**src/rtl/board_test_gen2.sv**
```systemverilog
// board_test_gen2: CPLD test-board bring-up block (prescaler, event counter, registered adder)
// Ports:
//   clk, reset          clock (rising edge), asynchronous active-low reset
//   en, clear           prescaler enable, synchronous clear of both counters
//   mode, load_val      event counter mode (00 up, 01 down, 10 hold, 11 load) and load value
//   add_a, add_b        adder operands, qualified by add_valid
//   counter_out, tick   prescaler count and combinational terminal pulse
//   small_out           event counter value; small_wrap is a one-cycle wrap pulse
//   sum_out, sum_valid  registered sum with carry in the MSB, and its valid flag
module board_test_gen2 #(
   parameter int CNT_W   = 15,
   parameter int TERM    = 2**CNT_W-1,
   parameter int SMALL_W = 4,
   parameter int ADD_W   = 4
) (
   input  logic               clk,
   input  logic               reset,
   input  logic               en,
   input  logic               clear,
   input  logic [1:0]         mode,
   input  logic [SMALL_W-1:0] load_val,
   input  logic [ADD_W-1:0]   add_a,
   input  logic [ADD_W-1:0]   add_b,
   input  logic               add_valid,
   output logic [CNT_W-1:0]   counter_out,
   output logic               tick,
   output logic [SMALL_W-1:0] small_out,
   output logic               small_wrap,
   output logic [ADD_W:0]     sum_out,
   output logic               sum_valid
);
   localparam logic [CNT_W-1:0] TERM_C = CNT_W'(TERM);
   logic [CNT_W-1:0]   cnt_q, cnt_d;
   logic [SMALL_W-1:0] small_q, small_d;
   logic               wrap_q, wrap_d;
   logic [ADD_W:0]     sum_q, sum_d;
   logic               sv_q;
   logic               up, dn, ld;
   assign tick = en & (cnt_q == TERM_C);
   assign ld   = mode == 2'b11;
   assign up   = mode == 2'b00 & tick;
   assign dn   = mode == 2'b01 & tick;
   always_comb begin
      cnt_d   = clear ? '0 : !en ? cnt_q : tick ? '0 : cnt_q + CNT_W'(1);
      // load ignores en and tick; clear still beats it
      small_d = clear ? '0 : ld ? load_val : up ? small_q + SMALL_W'(1) :
                dn ? small_q - SMALL_W'(1) : small_q;
      wrap_d  = !clear & ((up & (&small_q)) | (dn & (small_q == '0)));
      sum_d   = add_valid ? {1'b0, add_a} + {1'b0, add_b} : sum_q;
   end
   always_ff @(posedge clk or negedge reset) begin
      if (!reset) begin
         cnt_q   <= '0;
         small_q <= '0;
         wrap_q  <= 1'b0;
         sum_q   <= '0;
         sv_q    <= 1'b0;
      end else begin
         cnt_q   <= cnt_d;
         small_q <= small_d;
         wrap_q  <= wrap_d;
         sum_q   <= sum_d;
         sv_q    <= add_valid;
      end
   end
   assign counter_out = cnt_q;
   assign small_out   = small_q;
   assign small_wrap  = wrap_q;
   assign sum_out     = sum_q;
   assign sum_valid   = sv_q;
endmodule

```
**config.mk**
```make
export PLATFORM = ihp-sg13g2
export DESIGN_NAME = board_test_gen2
export DESIGN_NICKNAME = d
export VERILOG_FILES = /design/src/rtl/board_test_gen2.sv
export SDC_FILE = /design/constraint.sdc
export NUM_CORES = 1
export LEC_CHECK = 0
export BUFFER_PORTS_ARGS = -buffer_cell sg13g2_buf_2
export CAP_MARGIN = 10
export CELL_PAD_IN_SITES_DETAIL_PLACEMENT = 0
export CELL_PAD_IN_SITES_GLOBAL_PLACEMENT = 1
export CORE_MARGIN = 30
export CORE_UTILIZATION = 39
export CTS_CLUSTER_DIAMETER = 200
export DETAILED_ROUTE_END_ITERATION = 16
export GPL_TIMING_DRIVEN = 0
export PLACE_DENSITY = 0.79
export REMOVE_ABC_BUFFERS = 1
export SYNTH_ARGS = -nofsm -noshare
export SYNTH_HDL_FRONTEND = slang
export SYNTH_SLANG_ARGS = --single-unit
```
**constraint.sdc**
```tcl
create_clock -name clk -period 1.6 [get_ports clk]
set_clock_uncertainty 0.15 [all_clocks]
set_input_delay 0.24 -clock clk [delete_from_list [all_inputs] [get_ports clk]]
set_output_delay 0.24 -clock clk [all_outputs]
set_load 0.01 [all_outputs]
```
**ihp-sg13g2_excerpts/config.mk**
```make
# Excerpt of ihp-sg13g2/config.mk
# The design's config.mk overrides what is set with ?=.
export DONT_USE_CELLS += \
sg13g2_lgcp_1 \
sg13g2_sighold \
sg13g2_slgcp_1 \
sg13g2_dfrbp_2
export MIN_ROUTING_LAYER    ?= Metal2
export MAX_ROUTING_LAYER    ?= Metal5
```
**ihp-sg13g2_excerpts/tech.lef**
```lef
# Excerpt of ihp-sg13g2/lef/sg13g2_tech.lef
LAYER Metal2
  TYPE ROUTING ;
  DIRECTION VERTICAL ;
  PITCH 0.48 ;
  WIDTH 0.20 ;
END Metal2
LAYER Metal3
  TYPE ROUTING ;
  DIRECTION HORIZONTAL ;
  PITCH 0.42 ;
  WIDTH 0.20 ;
END Metal3
LAYER Metal4
  TYPE ROUTING ;
  DIRECTION VERTICAL ;
  PITCH 0.48 ;
  WIDTH 0.20 ;
END Metal4
LAYER Metal5
  TYPE ROUTING ;
  DIRECTION HORIZONTAL ;
  PITCH 0.42 ;
  WIDTH 0.20 ;
END Metal5
# Excerpt of ihp-sg13g2/lef/sg13g2_stdcell.lef
SITE CoreSite
  CLASS CORE ;
  SIZE 0.48 BY 3.78 ;
END CoreSite
```
**ihp-sg13g2_excerpts/setRC.tcl**
```tcl
# Excerpt of ihp-sg13g2/setRC.tcl
# kohm/um and pF/um, for estimates until the routed wires are extracted.
set_layer_rc -layer Metal2 -resistance 2.53519E-03 -capacitance 1.69121E-04
set_layer_rc -layer Metal3 -resistance 1.54329E-03 -capacitance 1.82832E-04
set_layer_rc -layer Metal4 -resistance 6.31424E-04 -capacitance 1.66454E-04
set_layer_rc -layer Metal5 -resistance 6.84051E-04 -capacitance 8.57431E-05
set_wire_rc -signal -resistance 2.07259E-03 -capacitance 1.73072E-04
set_wire_rc -clock -resistance 2.48603E-03 -capacitance 1.44812E-04
```
**ihp-sg13g2_excerpts/cells.lib**
```liberty
/* Parts of the Liberty data used for synthesis and timing (excerpt, values as in the source).
   Cells: for some kinds of gate, the type with the most total area after synthesis (run 1). Some
   cells of the worst setup path after layout (run 1) are included. Delay tables are given for some
   arcs of that path. The other tables are samples, cut to their first index points. Other cells,
   attributes and tables are omitted. */
/* ihp-sg13g2/lib/sg13g2_stdcell_typ_1p20V_25C.lib */
library (sg13g2_stdcell_typ_1p20V_25C) {
  delay_model : table_lookup;
  capacitive_load_unit (1,pf);
  leakage_power_unit : "1pW";
  time_unit : "1ns";
  voltage_unit : "1V";
  nom_temperature : 25;
  nom_voltage : 1.2;
  operating_conditions (sg13g2_stdcell_typ_1p20V_25C) {
    process : 1;
    temperature : 25;
    voltage : 1.2;
  }
  power_lut_template (POWER_7x7ds1) {
    variable_1 : input_transition_time;
    variable_2 : total_output_net_capacitance;
  }
  lu_table_template (TIMING_DELAY_7x7ds1) {
    variable_1 : input_net_transition;
    variable_2 : total_output_net_capacitance;
  }
  power_lut_template (passive_POWER_7x1ds1) {
    variable_1 : input_transition_time;
  }
  cell (sg13g2_dfrbpq_1) {
    area : 48.9888;
    cell_leakage_power : 510.516;
    pin (Q) {
      direction : "output";
      function : "IQ";
      max_capacitance : 0.3;
    }
    pin (CLK) {
      direction : "input";
      capacitance : 0.00276968;
      internal_power () {
        rise_power (passive_POWER_7x1ds1) {
          index_1 ("0.0186, 0.0966, 0.174");
          values ( \
            "0.0110468, 0.0106605, 0.0106869" \
          );
        }
      }
    }
    pin (D) {
      direction : "input";
      capacitance : 0.00141962;
    }
    pin (RESET_B) {
      direction : "input";
      capacitance : 0.00508666;
    }
    ff (IQ,IQN) {
      clear : "RESET_B'";
      clocked_on : "CLK";
      next_state : "D";
    }
  }
  cell (sg13g2_inv_1) {
    area : 5.4432;
    pin (Y) {
      direction : "output";
      function : "!(A)";
      max_capacitance : 0.3;
      timing () {
        related_pin : "A";
        timing_sense : negative_unate;
        timing_type : combinational;
        cell_rise (TIMING_DELAY_7x7ds1) {
          index_1 ("0.0186, 0.0966, 0.174, 0.3294, 0.6408, 1.263, 2.5074");
          index_2 ("0.001, 0.0234, 0.039, 0.0648, 0.108, 0.18, 0.3");
          values ( \
            "0.0205647, 0.0848969, 0.128137, 0.199515, 0.318905, 0.518173, 0.849492", \
            "0.0398334, 0.127379, 0.172342, 0.243951, 0.363448, 0.563548, 0.894211", \
            "0.0494593, 0.16103, 0.211237, 0.285953, 0.405855, 0.604919, 0.93662", \
            "0.06145, 0.213087, 0.276414, 0.363301, 0.491278, 0.693125, 1.02497", \
            "0.0755205, 0.288689, 0.374069, 0.487653, 0.64212, 0.86334, 1.20383", \
            "0.0904964, 0.386189, 0.508826, 0.663145, 0.869187, 1.1435, 1.52963", \
            "0.103076, 0.507299, 0.680755, 0.904929, 1.19043, 1.56201, 2.05537" \
          );
        }
      }
    }
    pin (A) {
      direction : "input";
      capacitance : 0.00286745;
    }
  }
  cell (sg13g2_mux2_1) {
    area : 18.144;
    cell_leakage_power : 246.339;
    pin (X) {
      direction : "output";
      function : "(!S*A0)+(S*A1)";
      max_capacitance : 0.3;
    }
    pin (A0) {
      direction : "input";
      capacitance : 0.00278055;
    }
    pin (A1) {
      direction : "input";
      capacitance : 0.00288461;
    }
    pin (S) {
      direction : "input";
      capacitance : 0.00505031;
    }
  }
  cell (sg13g2_nand4_1) {
    area : 10.8864;
    pin (Y) {
      direction : "output";
      function : "!(A*B*C*D)";
      max_capacitance : 0.3;
      timing () {
        related_pin : "B";
        timing_sense : negative_unate;
        timing_type : combinational;
        cell_fall (TIMING_DELAY_7x7ds1) {
          index_1 ("0.0186, 0.0966, 0.174, 0.3294, 0.6408, 1.263, 2.5074");
          index_2 ("0.001, 0.0234, 0.039, 0.0648, 0.108, 0.18, 0.3");
          values ( \
            "0.0712232, 0.249198, 0.371532, 0.573904, 0.912287, 1.4768, 2.41725", \
            "0.0971045, 0.281225, 0.404159, 0.607289, 0.945852, 1.51009, 2.45048", \
            "0.115536, 0.311595, 0.435433, 0.638403, 0.97753, 1.54208, 2.48256", \
            "0.142168, 0.366828, 0.495835, 0.701153, 1.0408, 1.60588, 2.54714", \
            "0.179651, 0.458491, 0.602686, 0.821321, 1.16821, 1.73442, 2.67545", \
            "0.235331, 0.597597, 0.774187, 1.02576, 1.4034, 1.98936, 2.93715", \
            "0.322433, 0.80121, 1.02814, 1.34115, 1.78887, 2.44142, 3.4374" \
          );
        }
      }
    }
    pin (A) {
      direction : "input";
      capacitance : 0.00287103;
    }
    pin (B) {
      direction : "input";
      capacitance : 0.00301034;
    }
    pin (C) {
      direction : "input";
      capacitance : 0.00302907;
    }
    pin (D) {
      direction : "input";
      capacitance : 0.00299934;
    }
  }
  cell (sg13g2_nor2_1) {
    area : 7.2576;
    cell_leakage_power : 82.9235;
    pin (Y) {
      direction : "output";
      function : "!(A+B)";
      max_capacitance : 0.3;
    }
    pin (A) {
      direction : "input";
      capacitance : 0.00304068;
    }
    pin (B) {
      direction : "input";
      capacitance : 0.00291906;
    }
  }
  cell (sg13g2_xnor2_1) {
    area : 14.5152;
    cell_leakage_power : 194.767;
    pin (Y) {
      direction : "output";
      function : "!(A^B)";
      max_capacitance : 0.3;
      internal_power () {
        related_pin : "B";
        rise_power (POWER_7x7ds1) {
          index_1 ("0.0186, 0.0966");
          index_2 ("0.001, 0.0234");
          values ( \
            "0.00795466, 0.0079216", \
            "0.00761747, 0.00777512" \
          );
        }
      }
    }
    pin (A) {
      direction : "input";
      capacitance : 0.00562179;
    }
    pin (B) {
      direction : "input";
      capacitance : 0.00508831;
    }
  }
}
```
Use of the excerpt's cells after synthesis (run 1)
{"lib_cell": "dfrbpq_1", "count": 26, "area_um2": 1273.7}
{"lib_cell": "xnor2_1", "count": 14, "area_um2": 203.2}
{"lib_cell": "nor2_1", "count": 19, "area_um2": 137.9}
{"lib_cell": "mux2_1", "count": 6, "area_um2": 108.9}
{"lib_cell": "nand4_1", "count": 6, "area_um2": 65.3}
{"lib_cell": "inv_1", "count": 9, "area_um2": 49.0}
{"lib_cell": "other types (22)", "count": 74, "area_um2": 749.2}
{"lib_cell": "all cells", "count": 154, "area_um2": 2587.2}

Slew, load and delay along the final worst setup path (run 1)
With extracted wires. A load is pins plus wire; the timer also models wire resistance, so a delay can differ from the table's value at that load.
{"block": "layout_launch", "path_kind": "flip-flop to output port", "launch_clock_arrival_ns": 0.1987}
{"lib_cell": "dfrbpq_1", "pins": "CLK -> Q", "edge_in_out": "rise -> rise", "wire_delay_in_ns": 0.0000, "in_slew_ns": 0.0500, "fanout": 5, "output_load_pF": 0.0240, "cell_delay_ns": 0.2385}
{"lib_cell": "nand4_1", "pins": "B -> Y", "edge_in_out": "rise -> fall", "wire_delay_in_ns": 0.0003, "in_slew_ns": 0.1036, "fanout": 2, "output_load_pF": 0.0128, "cell_delay_ns": 0.1966}
{"lib_cell": "nor4_2", "pins": "D -> Y", "edge_in_out": "fall -> rise", "wire_delay_in_ns": 0.0002, "in_slew_ns": 0.1770, "fanout": 2, "output_load_pF": 0.0109, "cell_delay_ns": 0.1675}
{"lib_cell": "nand4_1", "pins": "A -> Y", "edge_in_out": "rise -> fall", "wire_delay_in_ns": 0.0001, "in_slew_ns": 0.1644, "fanout": 2, "output_load_pF": 0.0101, "cell_delay_ns": 0.1804}
{"lib_cell": "inv_1", "pins": "A -> Y", "edge_in_out": "fall -> rise", "wire_delay_in_ns": 0.0001, "in_slew_ns": 0.1575, "fanout": 1, "output_load_pF": 0.0032, "cell_delay_ns": 0.0580}
{"lib_cell": "buf_2", "pins": "A -> X", "edge_in_out": "rise -> rise", "wire_delay_in_ns": 0.0000, "in_slew_ns": 0.0458, "fanout": 1, "output_load_pF": 0.0140, "cell_delay_ns": 0.0890}
{"block": "layout_path_end", "t_arrival_ns": 1.1299, "required_time_ns": 1.2100, "slack_ns": 0.0801}

==> results of run 1 <==
[sequential cells by signal (all words and copies together) (netlist names)]
signal / flops
sum_out: 5
small_wrap: 1
counter_out: 15
small_out: 4
sum_valid: 1
[worst max-delay path by stage]
stage / slack (ps) / cells past startpoint / end / start
global route: 1 / 6 / tick / counter_out[0]
finish: 80 / 5 / tick / counter_out[4]
floorplan: 90 / 5 / small_out[1] / en
global placement: -220 / 6 / small_out[1] / en
CTS: 8 / 7 / counter_out[10] / counter_out[0]
detailed placement: -260 / 6 / small_out[1] / en
[worst max-delay path, cell delays in order, from the launching register on]
cell and delay (ps):
sg13g2_dfrbpq_1 240, sg13g2_nand4_1 200, sg13g2_nor4_2 170, sg13g2_nand4_1 180
sg13g2_inv_1 60, sg13g2_buf_2 90
[Yosys cell counts (all sizes together)]
library cell,number,area share [%]
a21oi,9,3.2
xnor2,14,7.9
or3,2,1.1
nor3,1,0.35
o21ai,7,2.5
nand2b,3,1.1
nand4,6,2.5
a22oi,3,1.3
mux2,6,4.2
nor4,4,2.1
nand2,12,3.5
and4,2,1.1
inv,9,1.9
or4,1,0.56
nor2b,2,0.70
a221oi,1,0.56
nor2,19,5.3
or2,1,0.35
and2,1,0.35
nand3,11,3.9
xor2,8,4.5
dfrbpq,26,49
buf,6,2.0
[layer usage]
layer | global-route usage (%) | wire, um | up-vias | share of wire, %
Metal5 | 0 | 0 | - | 0
Metal4 | 0.0229 | 94 | 0 | 1.6
Metal2 | 10.5 | 3350 | 561 | 57
Metal1 | - | - | 671 | -
Metal3 | 5.82 | 2480 | 12 | 42
[layout by cell type (no fill, tap or decap), types with 3 or more instances in the layout]
master            n
sg13g2_a21oi_1    9
sg13g2_buf_1     15
sg13g2_buf_4      5
sg13g2_nand3_1   11
sg13g2_xnor2_1   14
sg13g2_inv_1     11
sg13g2_mux2_1     6
sg13g2_nor2_1    19
sg13g2_nand2b_1   3
sg13g2_dfrbpq_1  24
sg13g2_nand4_1    6
sg13g2_xor2_1     8
sg13g2_o21ai_1    7
sg13g2_buf_2     46
sg13g2_a22oi_1    3
sg13g2_nand2_1   11
[metrics by stage]
step	total power, mW	instances	cell area [um^2]
final	1.34	216	3160
after global routing	1.38	216	3160
after CTS	1.35	216	3140
after detailed placement	1.09	206	3040
after global placement	1.08	193	2940
after floorplan	1.01	148	2530
[what timing repair did]
item                                    4_1_cts  5_1_grt
pin swaps                                     2        2
setup buffers                                 3        0
resized for setup                             0        3
endpoints found under the setup margin        9        3
[final cells by class]
cell class | instances | area [um^2] | area share, %
inverter | 9 | 49.0 | 1.55
clock inverter | 2 | 10.9 | 0.345
multi-input combinational | 113 | 1220 | 38.7
clock buffer | 5 | 72.6 | 2.30
timing repair buffer | 61 | 526 | 16.7
sequential | 26 | 1280 | 40.4
[kinds of logic (layout without fill, tap and decap cells)]
kind of cell    count (synthesis)  in the layout
xor+xnor                       22             22
flops                          26             26
simple gates                   65             65
buf+inv                        15             77
mux                             6              6
compound gates                 20             20
[where the power goes]
group | internal (mW) | switching [mW]
sequential | 0.918 | 0.0146
clock | 0.119 | 0.140
combinational | 0.0713 | 0.0774
==> reports/metrics.cfg, run 1 <==
[final_layout]
diodes = 0
num-fill-cells = 402
final_core_utilization_pct = 49.1
final_layout_size_suffix_gt1_share_pct = 26.4
layout.nets = 235
layout-area-overhead-vs-synth_pct = 22.1

[logic_synthesis]
synth-seq-area-share_pct = 49.2
number_of_warnings_issued_by_yosys = 1
yosys.cell_types.count = 28
post_synth_xor_area_fraction_pct = 12.3
synth_seq_cells = 26
mappedNetlistArea_um2 = 2590
synth_cells = 154
synth-compound-area-share_pct = 7.43
post_synth.cell_area_avg_um2 = 16.8
yosys-mux-area-fraction_pct = 4.21
synth_comb_area_leader = simple AND/OR/NAND/NOR gates
synthSimpleGateAreaFrac_pct = 22.9

[hold_path]
worst_hold_startpoint = load_val[0]
min_delay_worst_endpoint = small_out[0]
worst_min_delay_path_category = input port to flop
timing.hold.worst_path_depth = 3

[global_route]
grt_pass1_wl_um = 8550
grt_max_degree = 9
grt_usage_pct = 3.95
grt_overflow = 0
antenna_found_initial = 0
vias_in_the_first_global_route = 1256

[timing]
worst-slew-pin-transition_ps = 387
setup_violations = 0
setup-tns-final_ps = 0
report.final.hold_viol_count = 0
final.min_clock_period_ps = 1520
rsz0062_at_grt = false
fmax_ghz = 0.658
setup_slack_ps = 80.1
final.hold.worst_slack_ps = 92.7
period_share_pct = 95.0
worst_slew_margin_rel_pct = 84.6
maxSlewViolCount = 0
fanout_violations = 0

[critical_path]
crit_type = flop to primary output
timing.critical_path.from_type = flop
rr_worst_depth = 6
worst-endpoint-required_ps = 1210
crit_arrival_ps = 1130
reg2reg_setup_slack_ps = 150
reg2reg_to = small_out[1]
reg2reg_from = counter_out[4]
timing.critical_path.fanout_max = 5
crit_path_end_kind = primary output

[clocking]
path_clk_slew_ps = 50
cts_root_buf = sg13g2_buf_4
cts_hold_buffers = 0
clockBufferDepth = 2
latest_clock_arrival_within_the_worst_skew_pair_ps = 200
numClockSinks = 26
tritoncts = built
cts_htree_levels = 2
cts-buffers-inserted = 5

[pwr]
worst_ir_drop_vdd_mv = 4.11
total_leakage_power_nw = 216
power_density_nw_per_um2 = 424

[run_status]
status = finished, final reports clean

[placement]
port_buffers = 45
place_hpwl_um = 4820
pre_cts_slack_ps = -258
finalWeightedCongestion = 0.534

[drt]
post_drt_via_cell_ratio = 5.76
first_iter_violations = 56
firstDrtPassIters = 4
final_wirelength_um = 5920
drc_violations = 0
avgRoutedWirePerCell_um = 27.4
via_count = 1244
antenna_left = 0

[floorplanning]
design.die.area_um2 = 20000
pin_count = 46
die_height_um = 141
placement_rows = 21
die-width_um = 141
initial_utilization_pct = 40.2
num_tap_cells = 0
core_um2 = 6440

[flow_run]
drv.max_cap_violation_count = 0

(Power assumes the default switching activity.)
==> inputs of run 2 (changes only) <==
--- a/constraint.sdc
+++ b/constraint.sdc
@@ -4,2 +4,2 @@
 set_output_delay 0.24 -clock clk [all_outputs]
-set_load 0.01 [all_outputs]
+set_load 0.1 [all_outputs]
==> run 2 against run 1 <==
Compared with the run above:
- total power grew 8.9%
- sequential share of layout area down 0.63 points
- non-clock buffer count increased by 6
- global-route usage is the same
- via count is 4.2% higher
- largest cell class unchanged
- highest routed layer unchanged
==> reports/metrics.cfg, run 2 (synthesized netlist as in run 1, its figures left out) <==
[global_route]
grt_max_degree = 9  ; unchanged
grt_pass1_wl_um = 8550  ; unchanged
grt_usage_pct = 3.95  ; unchanged
antenna_found_initial = 0  ; unchanged
vias_in_the_first_global_route = 1251  ; -0.40%
grt_overflow = 0  ; unchanged

[hold_path]
worst_min_delay_path_category = input port to flop

[timing]
setup_violations = 0  ; unchanged
report.final.hold_viol_count = 0  ; unchanged
worst_slew_margin_rel_pct = 83.5  ; -1.1 points
fmax_ghz = 0.636  ; -3.3%
fanout_violations = 0  ; unchanged
rsz0062_at_grt = true
period_share_pct = 98.3  ; +3.3 points
final.min_clock_period_ps = 1570  ; +52.3 ps
maxSlewViolCount = 0  ; unchanged
worst-slew-pin-transition_ps = 415  ; +27.8 ps

[critical_path]
crit_path_end_kind = primary output
reg2reg_from = counter_out[2]
rr_worst_depth = 7  ; +1
worstSetupEndpoint = tick
critical_path.startpoint = counter_out[2]
crit_arrival_ps = 1180  ; +50 ps
timing.critical_path.fanout_max = 3  ; -2
worst-endpoint-required_ps = 1210  ; about the same
timing.critical_path.from_type = flop
reg2reg_to = small_out[1]
reg2reg_setup_slack_ps = 160  ; about the same
crit_type = flop to primary output

[placement]
placedCellCount = 206  ; unchanged
place_hpwl_um = 4820  ; unchanged
placement.cell_area_um2 = 3040  ; unchanged
finalWeightedCongestion = 0.534  ; unchanged
port_buffers = 45  ; unchanged

[floorplanning]
design.die.area_um2 = 20000  ; unchanged
num_tap_cells = 0  ; unchanged
die_height_um = 141  ; unchanged
placement_rows = 21  ; unchanged
core_um2 = 6440  ; unchanged
die-width_um = 141  ; unchanged
pin_count = 46  ; unchanged
initial_utilization_pct = 40.2  ; unchanged

[pwr]
switching_fraction_of_total_power_pct = 23.8  ; +6.5 points
netSwitchingPower_mw = 0.348  ; +50%
intPower_mw = 1.11  ; +0.32%
power_density_nw_per_um2 = 453  ; +6.8%
share_seq_of_total_power_pct = 63.8  ; -5.7 points
pwr-share-clk_pct = 17.7  ; -1.7 points
worst_ir_drop_vdd_mv = 4.68  ; +14%
total_leakage_power_nw = 213  ; -1.3%
share_comb_of_total_power_pct = 18.5  ; +7.4 points

[run_status]
status = finished, final reports clean

[final_layout]
multiInputGateArea_um2 = 1220  ; unchanged
final_layout_size_suffix_gt1_share_pct = 27.0  ; +0.64 points
layout.nets = 241  ; +2.6%
layout_commonest_cell = sg13g2_buf_2
num-fill-cells = 395  ; -1.7%
mostFrequentLayoutCells = 45 x sg13g2_buf_2, 21 x sg13g2_dfrbpq_1, 21 x sg13g2_buf_1, 19 x sg13g2_nor2_1, 14 x sg13g2_xnor2_1
diodes = 0  ; unchanged
final_cell_count_no_fill = 222  ; +2.8%
final_core_utilization_pct = 50.0  ; +0.99 points
register_area_um2 = 1280  ; +0.43%
layout-area-overhead-vs-synth_pct = 24.5
largest_reg_flops = 15  ; unchanged
postLayoutCellArea_um2 = 3220  ; +2.0%

[clocking]
cts-buffers-inserted = 5  ; unchanged
cts_hold_buffers = 0  ; unchanged
latest_clock_arrival_within_the_worst_skew_pair_ps = 200  ; about the same
path_clk_slew_ps = 50  ; about the same
cts_root_buf = sg13g2_buf_4
cts_htree_levels = 2  ; unchanged
numClockSinks = 26  ; unchanged
clockBufferDepth = 2  ; unchanged
tritoncts = built

[drt]
metal4WireLength_um = 244  ; +160%
first_iter_violations = 75  ; +34%
via_count = 1296  ; +4.2%
wirelength_metal2_um = 3290  ; -1.7%
drc_violations = 0  ; unchanged
avgRoutedWirePerCell_um = 27.1  ; -1.1%
metal3_wirelength_um = 2480  ; +0.16%
post_drt_via_cell_ratio = 5.84  ; +1.4%
final_wirelength_um = 6020  ; +1.6%
firstDrtPassIters = 4  ; unchanged
antenna_left = 0  ; unchanged

[flow_run]
drv.max_cap_violation_count = 0  ; unchanged

-- run 2: area by class of cell --
cell class | count | area share (%)
Inverter | 9 | 1.52
Clock buffer | 5 | 2.25
Sequential cell | 26 | 39.8
Multi-Input combinational cell | 113 | 38.0
Clock inverter | 2 | 0.338
Timing Repair Buffer | 67 | 18.1
-- run 2: critical path, cell delays in order, from the launching register on --
cell and delay [ps]:
sg13g2_dfrbpq_2 200, sg13g2_nand4_1 110, sg13g2_buf_2 110, sg13g2_nor4_2 170, sg13g2_nand4_1 190, sg13g2_inv_1 80, sg13g2_buf_8 120
-- run 2: metal layers --
metal | up-vias | GRT usage, % | share of wire, %
Metal1 | 683 | - | -
Metal2 | 587 | 10.6 | 55
Metal3 | 26 | 5.71 | 41
Metal4 | 0 | 0 | 4.1
Metal5 | - | 0 | 0
-- run 2: worst min path at each step --
stage	start	to	slack, ps	depth (start not counted)
finish	load_val[0]	small_out[0]	90	3
global route	load_val[3]	small_out[3]	90	3
CTS	load_val[3]	small_out[3]	90	3
detailed placement	sum_out[0]	sum_out[0]	150	2
global placement	sum_out[0]	sum_out[0]	140	2
floorplan	add_valid	sum_valid	120	0
-- run 2: what timing repair did --
action | in CTS | in global routing
setup buffers | 4 | 5
hold endpoints to repair | 0 | 0
pin swaps | 3 | 5
gates resized for setup | 3 | 5
setup endpoints to repair | 9 | 3
-- run 2: power by group through the flow --
stage | Clock [mW] | Combinational [mW] | Sequential, mW
6_report | 0.259 | 0.270 | 0.932
5_1_grt | 0.284 | 0.284 | 0.934
4_1_cts | 0.269 | 0.267 | 0.932
3_5_place_dp | 0 | 0.269 | 0.942
3_3_place_gp | 0 | 0.251 | 0.945
2_1_floorplan | 0 | 0.0580 | 1.07
-- run 2: per-stage QoR --
stage                     TNS, ps  total power [mW]  setup slack (ps)  hold slack, ps
final                           0              1.46              27.8            94.2
after global routing        -37.3              1.50             -37.3            88.4
after CTS                       0              1.47              5.99            86.8
after detailed placement    -1740              1.21              -376             150
after global placement      -1410              1.20              -351             138
after floorplan             -3020              1.12              -557             122
==> inputs of run 3 (changes only) <==
CELL_PAD_IN_SITES_DETAIL_PLACEMENT = 1   (was 0)
GPL_ROUTABILITY_DRIVEN = 0   (was unset)
TNS_END_PERCENT = 30   (was unset)
==> run 3 against run 2 <==
Compared with the run above:
- setup slack got worse by 8.1 ps
- maximum frequency down 0.51%
- sequential power about the same
- global-route usage is 0.48 points higher
- critical endpoint unchanged
- highest routed layer unchanged
==> reports/metrics.cfg, run 3 (synthesized netlist as in run 1, its figures left out) <==
[run_status]
status = finished, final reports clean

[floorplanning]
core_um2 = 6440  ; unchanged
initial_utilization_pct = 40.2  ; unchanged
design.die.area_um2 = 20000  ; unchanged
die-width_um = 141  ; unchanged
placement_rows = 21  ; unchanged
num_tap_cells = 0  ; unchanged
die_height_um = 141  ; unchanged
pin_count = 46  ; unchanged

[timing]
maxSlewViolCount = 0  ; unchanged
period_share_pct = 98.8  ; +0.51 points
fmax_ghz = 0.633  ; -0.51%
worst-slew-pin-transition_ps = 447  ; +32.2 ps
rsz0062_at_grt = true
final.min_clock_period_ps = 1580  ; +8.13 ps
setup-tns-final_ps = 0  ; unchanged
fanout_violations = 0  ; unchanged
setup_violations = 0  ; unchanged
report.final.hold_viol_count = 0  ; unchanged
worst_slew_margin_rel_pct = 82.2  ; -1.3 points

[drt]
firstDrtPassIters = 4  ; unchanged
final_wirelength_um = 6670  ; +11%
antenna_left = 0  ; unchanged
first_iter_violations = 104  ; +39%
drc_violations = 0  ; unchanged
via_count = 1294  ; -0.15%
avgRoutedWirePerCell_um = 29.9  ; +10%
post_drt_via_cell_ratio = 5.80  ; -0.60%

[pwr]
switching_fraction_of_total_power_pct = 24.4  ; +0.61 points
netSwitchingPower_mw = 0.359  ; +3.2%
worst_ir_drop_vdd_mv = 2.99  ; -36%
share_comb_of_total_power_pct = 18.3  ; -0.2 points
share_seq_of_total_power_pct = 63.5  ; -0.3 points
intPower_mw = 1.11  ; -0.19%
total_leakage_power_nw = 192  ; -9.9%
power_density_nw_per_um2 = 454  ; +0.28%
pwr-share-clk_pct = 18.1  ; +0.4 points

[critical_path]
reg2reg_setup_slack_ps = 140  ; -20 ps
rr_worst_depth = 7  ; unchanged
cp.buffers_inverters = 2  ; -1
critical-path-max-stage-delay_ps = 210  ; about the same
crit_path_end_kind = primary output
path_common_cell = sg13g2_nand4_1
worst-endpoint-required_ps = 1210  ; about the same
path_delay_family = simple AND/OR/NAND/NOR gates
crit_type = flop to primary output
reg2reg_to = counter_out[10]
worst_path_max_delay_cell = sg13g2_dfrbpq_2
crit_arrival_ps = 1190  ; about the same
timing.critical_path.fanout_max = 4  ; +1
reg2reg_from = counter_out[2]
timing.critical_path.from_type = flop
crit_chain = nand4_1 > nor4_2 > nand4_1 > inv_1 > buf_8

[final_layout]
diodes = 0  ; unchanged
layout_commonest_cell = sg13g2_buf_2
final_cell_count_no_fill = 223  ; +0.45%
layout.nets = 242  ; +0.41%
final_layout_size_suffix_gt1_share_pct = 27.8  ; +0.78 points
mostFrequentLayoutCells = 45 x sg13g2_buf_2, 22 x sg13g2_buf_1, 19 x sg13g2_nor2_1, 19 x sg13g2_dfrbpq_1, 14 x sg13g2_xnor2_1
largest_reg_flops = 15  ; unchanged
num-fill-cells = 463  ; +17%
layout-area-overhead-vs-synth_pct = 25.0

[hold_path]
timing.hold.worst_path_depth = 3  ; unchanged
min_delay_worst_endpoint = small_out[0]
worst_hold_startpoint = load_val[0]
worst_min_delay_path_category = input port to flop

[clocking]
latest_clock_arrival_within_the_worst_skew_pair_ps = 190  ; about the same
cts_htree_levels = 2  ; unchanged
clockBufferDepth = 2  ; unchanged
cts_root_buf = sg13g2_buf_4
numClockSinks = 26  ; unchanged
path_clk_slew_ps = 50  ; about the same
tritoncts = built
cts-buffers-inserted = 5  ; unchanged

[global_route]
antenna_found_initial = 0  ; unchanged
grt_overflow = 0  ; unchanged
grt_usage_pct = 4.42  ; +0.48 points
grt_max_degree = 9  ; unchanged
vias_in_the_first_global_route = 1356  ; +8.4%
grt_pass1_wl_um = 9670  ; +13%

[placement]
port_buffers = 45  ; unchanged
place_hpwl_um = 5300  ; +9.9%
placedCellCount = 206  ; unchanged

[flow_run]
drv.max_cap_violation_count = 0  ; unchanged

run 3: cell types whose count changed in the layout (fill, tap and decap cells not counted), sizes merged:
cell / previous run / this run
buf: 72 / 73
run 3: stage by stage:
stage          hold WS, ps  cell area (um^2)  utilization [%]  worst slack (ps)  power (mW)
6_report               107              3230             50.2              19.7        1.47
4_1_cts                102              3180             49.3              4.75        1.47
3_5_place_dp           150              3040             47.2              -373        1.21
2_1_floorplan          122              2530                -              -557        1.12
3_3_place_gp           138              2940             45.7              -351        1.20
5_1_grt                101              3230             50.2             -43.8        1.51
run 3: worst max path at each step:
| stage | from | to | slack, ps | cells past startpoint |
|---|---|---|---|---|
| 6_report | counter_out[6] | tick | 20 | 5 |
| 5_1_grt | counter_out[6] | tick | -40 | 5 |
| 4_1_cts | counter_out[0] | tick | 5 | 6 |
| 3_5_place_dp | en | tick | -370 | 6 |
| 3_3_place_gp | en | tick | -350 | 6 |
| 2_1_floorplan | counter_out[0] | tick | -560 | 4 |
run 3: worst register-to-register path: stages, from the launching register on:
cell             delay, ps
sg13g2_dfrbpq_1        210
sg13g2_nand4_1         110
sg13g2_buf_2           110
sg13g2_buf_1           130
sg13g2_nor4_2          230
sg13g2_nand4_1         210
sg13g2_xor2_1          140
sg13g2_nor2_1           60
run 3: repair_timing:
item                       in CTS  in global routing
resized for setup               3                  7
setup endpoints to repair       9                  1
pin swaps                       3                  4
setup buffers                   4                  6
hold buffers                    0                  0
run 3: power groups by stage:
| stage | sequential, mW | clock (mW) | combinational (mW) |
|---|---|---|---|
| global placement | 0.945 | 0 | 0.251 |
| floorplan | 1.07 | 0 | 0.0580 |
| detailed placement | 0.942 | 0 | 0.272 |
| finish | 0.933 | 0.267 | 0.269 |
| global route | 0.936 | 0.292 | 0.285 |
| CTS | 0.932 | 0.270 | 0.272 |
run 3: cell type report:
| class | instances | area, um^2 | share of cell area [%] |
|---|---|---|---|
| Inverter | 9 | 49.0 | 1.52 |
| Clock buffer | 5 | 72.6 | 2.24 |
| Timing Repair Buffer | 68 | 591 | 18.3 |
| Clock inverter | 2 | 10.9 | 0.337 |
| Multi-Input combinational cell | 113 | 1220 | 37.8 |
| Sequential cell | 26 | 1290 | 39.8 |
run 3: layer usage:
metal   up-vias  part of all wire, %  wire, um  global-route usage [%]
Metal1      682                    -         -                       -
Metal2      589                   59      3910                    12.1
Metal3       23                   38      2550                    6.23
Metal4        0                  3.1       206                       0
Metal5        -                    0         0                       0
